===== src/rtl/all_pkgs.sv =====
// rtl/all_pkgs.sv - shared width, NOP encoding and fetch FSM state type
package all_pkgs;

  localparam int WIDTH = 32;

  // addi x0, x0, 0
  localparam logic [WIDTH-1:0] NOP_INSTR = 32'h0000_0013;

  typedef enum logic [1:0] {
    BOOT = 2'd0,
    RUN  = 2'd1,
    HALT = 2'd2
  } fetch_state_t;

endpackage


===== src/rtl/if_id_reg.sv =====
// rtl/if_id_reg.sv - IF/ID pipeline register with load, hold and flush-to-bubble
module if_id_reg
  import all_pkgs::*;
(
  input  logic             clk,
  input  logic             rst_n,
  input  logic             load_i,
  input  logic             flush_i,
  input  logic [WIDTH-1:0] pc_i,
  input  logic [WIDTH-1:0] pc4_i,
  input  logic [WIDTH-1:0] instr_i,
  output logic             valid_o,
  output logic [WIDTH-1:0] pc_o,
  output logic [WIDTH-1:0] pc4_o,
  output logic [WIDTH-1:0] instr_o
);

  logic             valid_q, valid_d;
  logic [WIDTH-1:0] pc_q, pc_d;
  logic [WIDTH-1:0] pc4_q, pc4_d;
  logic [WIDTH-1:0] instr_q, instr_d;

  // Flush wins over load; with neither asserted the register holds.
  always_comb begin
    valid_d = valid_q;
    pc_d    = pc_q;
    pc4_d   = pc4_q;
    instr_d = instr_q;
    if (flush_i) begin
      valid_d = 1'b0;
      pc_d    = '0;
      pc4_d   = '0;
      instr_d = NOP_INSTR;
    end else if (load_i) begin
      valid_d = 1'b1;
      pc_d    = pc_i;
      pc4_d   = pc4_i;
      instr_d = instr_i;
    end
  end

  always_ff @(posedge clk or negedge rst_n) begin
    if (!rst_n) begin
      valid_q <= 1'b0;
      pc_q    <= '0;
      pc4_q   <= '0;
      instr_q <= NOP_INSTR;
    end else begin
      valid_q <= valid_d;
      pc_q    <= pc_d;
      pc4_q   <= pc4_d;
      instr_q <= instr_d;
    end
  end

  assign valid_o = valid_q;
  assign pc_o    = pc_q;
  assign pc4_o   = pc4_q;
  assign instr_o = instr_q;

endmodule


===== src/rtl/fetch_unit.sv =====
// rtl/fetch_unit.sv - PC register, next-PC selection and BOOT/RUN/HALT fetch FSM
module fetch_unit
  import all_pkgs::*;
#(
  parameter logic [WIDTH-1:0] RESET_PC   = 32'h0000_0000,
  parameter int               IMEM_DEPTH = 256
) (
  input  logic             clk,
  input  logic             rst_n,
  input  logic             stall_i,
  input  logic             redirect_i,
  input  logic [WIDTH-1:0] redirect_pc_i,
  output logic [WIDTH-1:0] imem_addr_o,
  input  logic [WIDTH-1:0] imem_instr_i,
  output logic             if_id_valid_o,
  output logic [WIDTH-1:0] if_id_pc_o,
  output logic [WIDTH-1:0] if_id_pc4_o,
  output logic [WIDTH-1:0] if_id_instr_o,
  output logic             misalign_o
);

  localparam logic [WIDTH-3:0] DEPTH_WORDS = (WIDTH-2)'(IMEM_DEPTH);

  fetch_state_t     state_q, state_d;
  logic [WIDTH-1:0] pc_q, pc_d;
  logic [WIDTH-1:0] pc_plus4;
  logic [WIDTH-1:0] redirect_target;
  logic             misalign_q, misalign_d;
  logic             ifid_load;
  logic             ifid_flush;
  logic             out_of_range;

  assign pc_plus4        = pc_q + 32'd4;
  assign redirect_target = {redirect_pc_i[WIDTH-1:2], 2'b00};
  assign out_of_range    = (pc_q[WIDTH-1:2] >= DEPTH_WORDS);

  always_comb begin
    state_d    = state_q;
    pc_d       = pc_q;
    misalign_d = 1'b0;
    ifid_load  = 1'b0;
    ifid_flush = 1'b0;
    unique case (state_q)
      BOOT: begin
        ifid_flush = 1'b1;
        state_d    = RUN;
      end
      RUN: begin
        if (redirect_i) begin
          pc_d       = redirect_target;
          ifid_flush = 1'b1;
          misalign_d = |redirect_pc_i[1:0];
        end else if (out_of_range) begin
          // Fetching past the ROM parks the front end until a redirect.
          ifid_flush = 1'b1;
          state_d    = HALT;
        end else if (!stall_i) begin
          ifid_load = 1'b1;
          pc_d      = pc_plus4;
        end
      end
      HALT: begin
        ifid_flush = 1'b1;
        if (redirect_i) begin
          pc_d       = redirect_target;
          misalign_d = |redirect_pc_i[1:0];
          state_d    = RUN;
        end
      end
      default: begin
        ifid_flush = 1'b1;
        state_d    = BOOT;
      end
    endcase
  end

  always_ff @(posedge clk or negedge rst_n) begin
    if (!rst_n) begin
      state_q    <= BOOT;
      pc_q       <= RESET_PC;
      misalign_q <= 1'b0;
    end else begin
      state_q    <= state_d;
      pc_q       <= pc_d;
      misalign_q <= misalign_d;
    end
  end

  assign imem_addr_o = pc_q;
  assign misalign_o  = misalign_q;

  if_id_reg u_if_id_reg (
    .clk     (clk),
    .rst_n   (rst_n),
    .load_i  (ifid_load),
    .flush_i (ifid_flush),
    .pc_i    (pc_q),
    .pc4_i   (pc_plus4),
    .instr_i (imem_instr_i),
    .valid_o (if_id_valid_o),
    .pc_o    (if_id_pc_o),
    .pc4_o   (if_id_pc4_o),
    .instr_o (if_id_instr_o)
  );

endmodule


===== config.mk =====
export PLATFORM = asap7
export DESIGN_NAME = fetch_unit
export DESIGN_NICKNAME = d
export VERILOG_FILES = /design/src/rtl/all_pkgs.sv /design/src/rtl/if_id_reg.sv /design/src/rtl/fetch_unit.sv
export SDC_FILE = /design/constraint.sdc
export NUM_CORES = 1
export LEC_CHECK = 0
export ABC_AREA = 1
export BUFFER_PORTS_ARGS = -buffer_cell BUFx4_ASAP7_75t_R
export CORE_AREA = 2 2 24.3 24.5
export CORNER = TC
export DETAILED_ROUTE_END_ITERATION = 6
export DIE_AREA = 0 0 26.3 26.5
export GPL_TIMING_DRIVEN = 0
export HOLD_SLACK_MARGIN = 10.0
export SYNTH_ARGS = -nofsm -noshare
export SYNTH_HDL_FRONTEND = slang
export SYNTH_HIERARCHICAL = 1
export SYNTH_MINIMUM_KEEP_SIZE = 0
export SYNTH_SLANG_ARGS = --single-unit

===== constraint.sdc =====
# times in ps, capacitances in fF
create_clock -name clk -period 410 [get_ports clk]
set_input_delay 123 -clock clk [delete_from_list [all_inputs] [get_ports clk]]
set_output_delay 123 -clock clk [all_outputs]
set_load 2 [all_outputs]

==> results by group, run 1 <==
Outcome
  • Run status: finished, final reports clean

Routing
  • Routed wire length on M4: 316 um
  • Residual antenna-violating net count after detailed routing: 0
  • Final routed DRC violation total: 0
  • Routed length on M3: 1590 um
  • DR WL/cell: 2.44 um
  • Overall routed net length: 3460 um
  • Post-route M2 wirelength: 1330 um
  • DR vias/cell: 6.11
  • Total number of vias: 8660
  • First-pass DRT Iterations: 3
  • First DRT Iteration DRCs: 94

CTS
  • Sinks on Clock Net: 130
  • Worst-case clock buffer depth: 2
  • Cts repair resizes: 0
  • Clock latency at the later pin of the worst-skew pair: 86 ps
  • Cts hold-fix bufs: 0
  • TritonCTS clock tree: built
  • Root buffer selected by CTS: BUFx8_ASAP7_75t_R
  • Post-CTS setup-driven buffer insertion count: 0
  • Clock-pin slew on the worst setup and hold paths: 13 ps
  • Number of buffers created by CTS: 17
  • H-tree lvl count: 4

Floorplan
  • Floorplan core area: 493 um^2
  • Die Outline Area: 697 um^2
  • Effective utilization at floorplan: 24.9%
  • Standard-cell row count: 82
  • Total I/O pin count: 198
  • X dimension of the die: 26.3 um
  • Overall die height: 26.5 um

Finish
  • Number of nets in the layout: 1308
  • Fin cells: 1417
  • Share of post-route cells with drive strength above 1: 31.2%
  • Number of fill cells: 2339
  • Relative area change from synthesis to final layout: 31.5%
  • Antenna Cells: 0

Yosys
  • Area of the mapped netlist: 122 um^2
  • Most common cell in the netlist: NAND2x1_ASAP7_75t_R
  • Fraction of the mapped netlist area in compound gates: 12.2%
  • Register area share after synthesis: 40.3%
  • Most numerous cell types in the synthesized netlist: NAND2x1_ASAP7_75t_R (207), INVx1_ASAP7_75t_R (136), DFFASRHQNx1_ASAP7_75t_R (130)
  • Area share of the leading cell type in the synthesized netlist: 40.3%
  • XOR/XNOR Fraction of Synth Area: 2.62%
  • Proportion of register bits with asynchronous set or reset after synthesis: 100%
  • Post-synthesis cell count: 891
  • Ys flop type: DFFASRHQNx1_ASAP7_75t_R
  • Area share of and/or/nand/nor cells after synthesis: 35.1%
  • Count of distinct cell types in the synthesized netlist: 31
  • Largest area contributor in the netlist: DFFASRHQNx1_ASAP7_75t_R
  • Arithmetic-cell share of the synthesized area counting full adders, half adders and majority gates: 0%
  • Synth area leaders: DFFASRHQNx1_ASAP7_75t_R (40%), NAND2x1_ASAP7_75t_R (15%), AOI21x1_ASAP7_75t_R (8.8%)
  • Synth warn: 33
  • Combinational family with the most area after synthesis: simple AND/OR/NAND/NOR gates
  • Mean area per synthesized cell: 0.137 um^2
  • Post-synthesis register bit count: 130

STA
  • Max Transition Viols Final: 0
  • Final setup violation count: 0
  • Hold slack final: 53.3 ps
  • Post-route fraction of the period consumed by the critical path: 94.1%
  • Final setup slack of the worst path: 24.3 ps
  • RSZ-0062 raised after global routing: no
  • Max transition margin: 68.3%
  • Setup TNS after final layout: 0 ps
  • Post-layout min period: 386 ps
  • Largest clock skew in the final design: 12.8 ps
  • Highest attainable clock frequency: 2.59 GHz
  • Fin. Hold Viols: 0
  • Tightest Pin Transition: 102 ps

Critical path
  • Critical path's slowest cell: DFFASRHQNx1_ASAP7_75t_R
  • Most frequent cell on the critical path: NAND2x1_ASAP7_75t_R
  • Data arrival time of the critical path: 444 ps
  • Largest stage delay on the critical path: 69 ps
  • Terminus of the critical flop-to-flop path: u_if_id_reg/instr_o[25]
  • Reg2reg path depth: 9
  • Kind of critical path: flip-flop to flip-flop
  • Worst-path cell chain: INVx1, OR4x1, OR5x1, BUFx2, BUFx6f, NOR2x2, BUFx4f, NAND2x1, NAND2x1
  • Required @ worst endpoint: 469 ps
  • RR Startpoint: imem_addr_o[15]
  • Reg-to-reg setup timing slack: 24 ps
  • Max Fanout on Critical Path: 10
  • Critical Path End Type: flip-flop
  • Startpoint class of the critical path: flip-flop

Power and ir drop
  • NetSw: 0.723 mW
  • Proportion of power drawn by the clock network: 31.2%
  • Relative contribution of combinational cells to total power: 45.9%
  • Flop pwr share: 22.9%
  • Internal: 0.956 mW
  • Switching portion of total power: 43.1%
  • VDD IR max: 0.00392 V
  • Lkg Pwr: 128 nW
  • Areal power density over the cells: 10400 nW/um^2

GRT
  • Largest net degree at the start of global routing: 53
  • Global route total overflow: 0
  • Global-route usage over all layers: 6.11%
  • First-pass GRT wire length: 5070 um
  • Number of global-route vias before repair: 8095

Placed design
  • Post-placement cell count: 1385
  • Weighted congestion reported at the end of routability-driven placement: 0.533
  • Worst slack at placement: -16.6 ps
  • Total half-perimeter wirelength after legalization and detailed placement: 2750 um
  • PortBufs: 195

Flow run
  • Max Cap Viol: 0

Hold path
  • Class of the most critical hold timing path: input port to asynchronous set/reset pin
==> cells by family (layout without fill, tap and decap cells) <==
logic type | after synthesis | after routing
AO/OA/AOI/OAI | 129 | 129
XOR/XNOR | 20 | 20
buffers and inverters | 202 | 431
flip-flops | 130 | 130
other | 3 | 136
AND/OR/NAND/NOR | 407 | 407
==> per-layer routing <==
metal / up-vias / track usage, % / part of all wire, %
M7: - / 0 / 0
M3: 441 / 11.6 / 46
M6: 0 / 0 / 0
M4: 132 / 3.24 / 9.1
M1: 3275 / - / -
M5: 0 / 2.75 / 6.3
M2: 4812 / 12.5 / 38
==> worst max path at each step <==
stage / startpoint / endpoint / slack (ps) / cells after the start
CTS: imem_addr_o[17] / u_if_id_reg/instr_o[29] / 16 / 9
finish: imem_addr_o[15] / u_if_id_reg/instr_o[25] / 24 / 9
floorplan: redirect_i / u_if_id_reg/pc_o[17] / 45 / 10
global placement: redirect_i / u_if_id_reg/pc_o[11] / -16 / 11
detailed placement: redirect_i / u_if_id_reg/pc4_o[8] / -17 / 10
global route: imem_addr_o[15] / u_if_id_reg/instr_o[22] / 6 / 9
==> placed cells by master (no fill, tap or decap), drive strengths merged <==
master	synthesis	routed
BUF	49	268
NAND2	214	214
INV	153	163
DFFASRHQN	130	130
TIEHI	2	130
AOI21	92	92
NOR2	62	62
NAND3	46	46
AND2	36	36
NOR3	27	27
OAI21	23	23
XOR2	20	20
AND3	15	15
OA21	6	6
AO21	6	6
TIELO	1	6
AND4	5	5
AO31	1	1
OR4	1	1
OR5	1	1
AO22	1	1
==> registers in the layout, indices dropped and copies added (netlist names) <==
register and count:
state_q 2, imem_addr_o 30, u_if_id_reg/valid_o 1, u_if_id_reg/pc_o 32, u_if_id_reg/pc4_o 32, u_if_id_reg/instr_o 32, misalign_o 1
==> power by group through the flow <==
stage	sequential [mW]	clock (mW)	combinational (mW)
after global placement	0.389	0	0.774
after CTS	0.384	0.534	0.783
after global routing	0.388	0.549	0.813
after floorplan	0.382	0	0.598
after detailed placement	0.389	0	0.781
final	0.384	0.525	0.771
==> metrics by stage <==
step           instance area [um^2]  total power, mW  utilization (%)
2_1_floorplan                   128            0.980                -
3_3_place_gp                    153             1.16             31.0
3_5_place_dp                    154             1.17             31.2
4_1_cts                         161             1.70             32.7
5_1_grt                         161             1.75             32.7
6_report                        161             1.68             32.7
==> worst max-delay path, delay by kind of cell (launching register included) <==
| family | cells | cell delay (ps) |
|---|---|---|
| flip-flops | 1 | 69 |
| buffers and inverters | 4 | 125 |
| AND/OR/NAND/NOR | 5 | 156 |
==> area by class of cell <==
| type | count | area [um^2] | area share [%] |
|---|---|---|---|
| clock inverters | 10 | 0.860 | 0.534 |
| repair buffers | 197 | 20.8 | 12.9 |
| clock buffers | 22 | 6.27 | 3.90 |
| inverters | 153 | 7.01 | 4.36 |
| flip-flops and latches | 130 | 49.3 | 30.6 |
| multi-input cells | 556 | 61.1 | 38.0 |
| well taps | 164 | 4.78 | 2.97 |
| tie cells | 136 | 5.95 | 3.70 |
| plain buffers | 49 | 4.91 | 3.05 |
Note: power is estimated with default switching activity, not from simulation.
==> run 2: changes to the inputs <==
clock period = 340 ps   (was 410 ps; I/O delays follow)
==> run 2 against run 1 <==
Core utilization increased by 1.7 points; first-iteration DRC count increased by 44%; critical path depth increased by 1; die area unchanged; hold slack got worse by 18 ps; via count increased by 2.5%; non-clock buffer count increased by 48; clock power increased by 17%; register-to-register slack got worse by 20 ps; sequential power increased by 17%; power increased by 26%; count of clock-buffer cells in the layout decreased by 1; largest power group unchanged; highest routed layer unchanged.
==> results by group, run 2 (synthesis gave the netlist of run 1 again) <==
Outcome
  • Run status: finished, final reports clean

Routing
  • Overall routed net length: 3610 um
  • First-pass DRT Iterations: 4
  • First DRT Iteration DRCs: 135
  • Residual antenna-violating net count after detailed routing: 0
  • Final routed DRC violation total: 0
  • Total number of vias: 8879
  • DR vias/cell: 6.06
  • DR WL/cell: 2.46 um

Critical path
  • RR Startpoint: imem_addr_o[11]
  • Terminus of the critical flop-to-flop path: u_if_id_reg/pc4_o[8]
  • Startpoint class of the critical path: flip-flop
  • Kind of critical path: flip-flop to flip-flop
  • Required @ worst endpoint: 399 ps
  • Max Fanout on Critical Path: 6
  • Reg-to-reg setup timing slack: 4 ps
  • Largest stage delay on the critical path: 74 ps
  • Worst-path cell chain: NAND2x2, NOR2x2, INVx1, OR5x1, BUFx12, BUFx6f, NOR2x2, BUFx6f, NAND2x1, NAND2x1
  • Worst path depth: 10
  • Cell class contributing the biggest share of worst-path delay: simple AND/OR/NAND/NOR gates
  • Data arrival time of the critical path: 395 ps
  • Reg2reg path depth: 10
  • Critical path's slowest cell: DFFASRHQNx1_ASAP7_75t_R
  • Critical Path End Type: flip-flop
  • Total buffers and inverters traversed by the critical path: 4

STA
  • RSZ-0062 raised after global routing: yes
  • Hold slack final: 35.5 ps
  • Tightest Pin Transition: 104 ps
  • Max transition margin: 67.4%
  • Final setup violation count: 0
  • Fin. Hold Viols: 0
  • Highest attainable clock frequency: 2.97 GHz
  • Post-route fraction of the period consumed by the critical path: 98.9%
  • Largest clock skew in the final design: 6.68 ps
  • Max Transition Viols Final: 0
  • Post-layout min period: 336 ps

Floorplan
  • Overall die height: 26.5 um
  • Effective utilization at floorplan: 24.9%
  • Floorplan core area: 493 um^2
  • Total I/O pin count: 198
  • Standard-cell row count: 82
  • X dimension of the die: 26.3 um
  • Die Outline Area: 697 um^2

GRT
  • Largest net degree at the start of global routing: 53
  • Global route total overflow: 0
  • Number of global-route vias before repair: 8403
  • Global-route usage over all layers: 6.30%
  • First-pass GRT wire length: 5240 um

CTS
  • Root buffer selected by CTS: BUFx8_ASAP7_75t_R
  • TritonCTS clock tree: built
  • Clock latency at the later pin of the worst-skew pair: 81 ps
  • Sinks on Clock Net: 130
  • Clock-pin slew on the worst setup and hold paths: 13 ps
  • Number of buffers created by CTS: 17
  • H-tree lvl count: 4
  • Worst-case clock buffer depth: 2
  • Cts hold-fix bufs: 0

Finish
  • Final core utilization: 34.3%
  • Most frequent standard cell in the layout excluding fill and tap cells: BUFx4_ASAP7_75t_R
  • Relative area change from synthesis to final layout: 38.1%
  • Commonest non-fill, non-tap cells in the layout: BUFx4_ASAP7_75t_R (197), NAND2x1_ASAP7_75t_R (183), DFFASRHQNx1_ASAP7_75t_R (130), TIEHIx1_ASAP7_75t_R (130), INVx1_ASAP7_75t_R (125)
  • Fin cells: 1466
  • Share of post-route cells with drive strength above 1: 36.6%
  • Number of fill cells: 2325
  • Antenna Cells: 0
  • Number of nets in the layout: 1357

Placed design
  • PortBufs: 195
  • Weighted congestion reported at the end of routability-driven placement: 0.542
  • Total half-perimeter wirelength after legalization and detailed placement: 2770 um
  • Post-placement cell count: 1385

Hold path
  • Class of the most critical hold timing path: input port to asynchronous set/reset pin

Flow run
  • Max Cap Viol: 0

Power and ir drop
  • VDD IR max: 0.00534 V
  • Areal power density over the cells: 12500 nW/um^2
  • Lkg Pwr: 144 nW
[run 2: cell types whose count changed in the layout (fill, tap and decap cells not counted), sizes merged]
cell,before,now
BUF,268,315
INV,163,164
NOR2,62,63
[run 2: what timing repair did]
item	CTS	global route
pin swaps	5	41
endpoints found under the setup margin	103	98
gates resized for setup	32	62
setup buffers	22	21
gates cloned	3	4
[run 2: routing by layer]
| metal | track usage [%] | wire length (um) |
|---|---|---|
| M7 | 0 | 0 |
| M6 | 0 | 0 |
| M5 | 2.78 | 224 |
| M3 | 11.7 | 1660 |
| M2 | 12.8 | 1340 |
| M4 | 3.81 | 389 |
[run 2: how the worst max path moves through the flow]
stage                     slack [ps]                 endpoint            start
after floorplan                  0.4     u_if_id_reg/pc_o[14]  imem_addr_o[18]
after global placement           -64    u_if_id_reg/pc4_o[10]       redirect_i
after detailed placement         -63    u_if_id_reg/pc4_o[10]       redirect_i
after CTS                         -3          imem_addr_o[19]  imem_addr_o[19]
after global routing              -7  u_if_id_reg/instr_o[23]  imem_addr_o[11]
final                              4     u_if_id_reg/pc4_o[8]  imem_addr_o[11]
[run 2: where the power goes]
group | switching, mW | internal (mW) | leakage, nW
registers | 0.0628 | 0.386 | 19.7
clock network | 0.232 | 0.383 | 10.4
logic | 0.613 | 0.441 | 114
total | 0.908 | 1.21 | 144
[run 2: worst register-to-register path, stage delays in order, from the launching register on]
cell                     delay (ps)
DFFASRHQNx1_ASAP7_75t_R          74
NAND2x2_ASAP7_75t_R              19
NOR2x2_ASAP7_75t_R               17
INVx1_ASAP7_75t_R                10
OR5x1_ASAP7_75t_R                61
BUFx12_ASAP7_75t_R               37
BUFx6f_ASAP7_75t_R               20
NOR2x2_ASAP7_75t_R               20
BUFx6f_ASAP7_75t_R               29
NAND2x1_ASAP7_75t_R              15
NAND2x1_ASAP7_75t_R              13
[run 2: cell type report]
cell class	count	area, um^2	area share, %
sequential	130	49.3	29.1
clock inverter	11	0.933	0.552
clock buffer	21	5.96	3.53
multi-input combinational	557	62.8	37.1
timing repair buffer	246	25.6	15.2
inverter	153	7.26	4.29
buffer	48	6.47	3.83
tie	136	5.95	3.52
tap	164	4.78	2.83
[run 2: per-stage QoR]
step / setup TNS, ps / worst slack [ps] / total power [mW] / instance area [um^2]
floorplan: 0 / 0.439 / 1.18 / 128
global placement: -4909 / -63.9 / 1.40 / 153
detailed placement: -4828 / -62.6 / 1.41 / 154
CTS: -7.23 / -2.77 / 2.09 / 164
global route: -129 / -7.17 / 2.21 / 169
finish: 0 / 3.80 / 2.12 / 169
==> run 3: changes to the inputs <==
CELL_PAD_IN_SITES_DETAIL_PLACEMENT = 1   (was not set)
CELL_PAD_IN_SITES_GLOBAL_PLACEMENT = 1   (was not set)
GPL_ROUTABILITY_DRIVEN = 0   (was not set)
PLACE_DENSITY_LB_ADDON = 0.1   (was not set)
==> run 3 against run 2 <==
The run now ends with negative setup slack unresolved; final cell count grew 0.48%; highest routed layer unchanged; register-to-register slack worse by 6 ps; largest cell class unchanged; critical path type unchanged; die area did not move.
==> results by group, run 3 (synthesis gave the netlist of run 1 again) <==
Outcome
  • Run status: finished with violations
  • Violations in the final reports: negative setup slack

Routing
  • First DRT Iteration DRCs: 89
  • Overall routed net length: 3820 um
  • DR WL/cell: 2.59 um
  • Final routed DRC violation total: 0
  • DR vias/cell: 6.00
  • Residual antenna-violating net count after detailed routing: 0
  • First-pass DRT Iterations: 4
  • Total number of vias: 8838

GRT
  • Global routing M3 resource utilization: 12.5%
  • First-pass GRT wire length: 5480 um
  • Fraction of M2 tracks used by global routing: 14.3%
  • GRT busiest layer: M2
  • Largest net degree at the start of global routing: 48
  • Global route total overflow: 0
  • Global-route M4 utilization: 3.72%
  • Number of global-route vias before repair: 8371
  • Global-route usage over all layers: 6.66%

STA
  • Max transition margin: 61.5%
  • Post-layout min period: 342 ps
  • Largest clock skew in the final design: 8.81 ps
  • Tightest Pin Transition: 123 ps
  • Fin. Hold Viols: 0
  • RSZ-0062 raised after global routing: yes
  • Hold slack final: 44.3 ps
  • Highest attainable clock frequency: 2.93 GHz
  • Post-route fraction of the period consumed by the critical path: 101%
  • Final setup slack of the worst path: -1.75 ps
  • Final setup violation count: 2
  • Max Transition Viols Final: 0

Flow run
  • Max Cap Viol: 0

Finish
  • Final core utilization: 34.7%
  • Most frequent standard cell in the layout excluding fill and tap cells: BUFx4_ASAP7_75t_R
  • Relative area change from synthesis to final layout: 39.7%
  • Area of the multi-input gates: 62.5 um^2
  • Number of fill cells: 2846
  • Area used by sequential logic in the layout: 49.3 um^2
  • Commonest non-fill, non-tap cells in the layout: BUFx4_ASAP7_75t_R (196), NAND2x1_ASAP7_75t_R (191), DFFASRHQNx1_ASAP7_75t_R (130), TIEHIx1_ASAP7_75t_R (130), INVx1_ASAP7_75t_R (125)
  • Antenna Cells: 0
  • Number of nets in the layout: 1364
  • Share of post-route cells with drive strength above 1: 36.4%

CTS
  • Root buffer selected by CTS: BUFx8_ASAP7_75t_R
  • Number of buffers created by CTS: 17
  • Clock-pin slew on the worst setup and hold paths: 12 ps
  • Cts hold-fix bufs: 0
  • TritonCTS clock tree: built
  • Worst-case clock buffer depth: 2
  • Sinks on Clock Net: 130
  • Clock latency at the later pin of the worst-skew pair: 83 ps
  • H-tree lvl count: 4

Critical path
  • Data arrival time of the critical path: 399 ps
  • Max Fanout on Critical Path: 9
  • Kind of critical path: flip-flop to flip-flop
  • Startpoint class of the critical path: flip-flop
  • Critical Path End Type: flip-flop
  • Required @ worst endpoint: 397 ps

Floorplan
  • X dimension of the die: 26.3 um
  • Standard-cell row count: 82
  • Total I/O pin count: 198
  • Floorplan core area: 493 um^2
  • Overall die height: 26.5 um
  • Effective utilization at floorplan: 24.9%
  • Die Outline Area: 697 um^2

Hold path
  • Class of the most critical hold timing path: input port to asynchronous set/reset pin

Placed design
  • PortBufs: 195
  • Total half-perimeter wirelength after legalization and detailed placement: 2920 um

Power and ir drop
  • VDD IR max: 0.00458 V
  • Lkg Pwr: 150 nW
  • Areal power density over the cells: 12700 nW/um^2
[run 3: changes by cell type in the layout (fill, tap and decap cells not counted), moves of 2 or more]
| cell | change |
|---|---|
| NAND2x1_ASAP7_75t_R | +8 |
| BUFx8_ASAP7_75t_R | +5 |
| BUFx12f_ASAP7_75t_R | +7 |
| BUFx3_ASAP7_75t_R | +5 |
| INVx3_ASAP7_75t_R | -2 |
| NAND2x2_ASAP7_75t_R | -8 |
| BUFx6f_ASAP7_75t_R | -4 |
| INVx4_ASAP7_75t_R | -2 |
[run 3: power by group]
part           internal (mW)  switching (mW)
combinational          0.444           0.623
sequential             0.386          0.0621
clock                  0.425           0.225
total                   1.25           0.910
[run 3: critical path: stages, from the launching register on]
cell                     delay, ps
DFFASRHQNx1_ASAP7_75t_R         69
AND4x1_ASAP7_75t_R              42
NAND2x1_ASAP7_75t_R             11
OR5x1_ASAP7_75t_R               59
NOR2x2_ASAP7_75t_R              18
BUFx3_ASAP7_75t_R               20
BUFx6f_ASAP7_75t_R              21
BUFx12f_ASAP7_75t_R             23
BUFx12f_ASAP7_75t_R             21
NAND2x1_ASAP7_75t_R             15
AOI21x1_ASAP7_75t_R             13
[run 3: cell type report]
type / instances / area share [%]
multi-input combinational: 557 / 36.6
sequential: 130 / 28.8
timing repair buffer: 253 / 15.8
inverter: 153 / 4.26
clock buffer: 26 / 4.00
buffer: 48 / 3.97
tie: 136 / 3.48
tap: 164 / 2.80
clock inverter: 6 / 0.281
[run 3: metal layers]
layer | share of wire (%) | wire [um]
M2 | 41 | 1570
M3 | 47 | 1780
M4 | 7.9 | 300
M5 | 4.6 | 174
M6 | 0 | 0
M7 | 0 | 0
[run 3: path summary, 6_finish.rpt]
check | endpoint | slack [ps] | cells past startpoint | startpoint
max reg2reg | u_if_id_reg/pc_o[4] | -2 | 10 | imem_addr_o[28]
max | u_if_id_reg/pc_o[4] | -2 | 10 | imem_addr_o[28]
min | u_if_id_reg/pc4_o[8] | 44 | 2 | rst_n
min reg2reg | u_if_id_reg/instr_o[1] | 56 | 1 | u_if_id_reg/instr_o[1]
max in group asynchronous | u_if_id_reg/instr_o[4] | 170 | 3 | rst_n
min in group clk | u_if_id_reg/instr_o[12] | 48 | 3 | imem_instr_i[12]
[run 3: through the flow]
| step | setup WS (ps) | power [mW] | std cells | TNS (ps) | cell area, um^2 |
|---|---|---|---|---|---|
| after floorplan | 0.439 | 1.18 | 1024 | 0 | 128 |
| after global placement | -73.5 | 1.42 | 1383 | -5133 | 153 |
| after detailed placement | -74.0 | 1.43 | 1386 | -5152 | 154 |
| after CTS | -7.87 | 2.14 | 1445 | -52.6 | 166 |
| after global routing | -10.8 | 2.26 | 1473 | -282 | 171 |
| final | -1.75 | 2.16 | 1473 | -2.33 | 171 |
[run 3: timing repair]
action | CTS | global route
setup buffers | 24 | 25
pin swaps | 6 | 21
endpoints found under the setup margin | 103 | 98
gates cloned | 3 | 4
gates resized for setup | 34 | 58
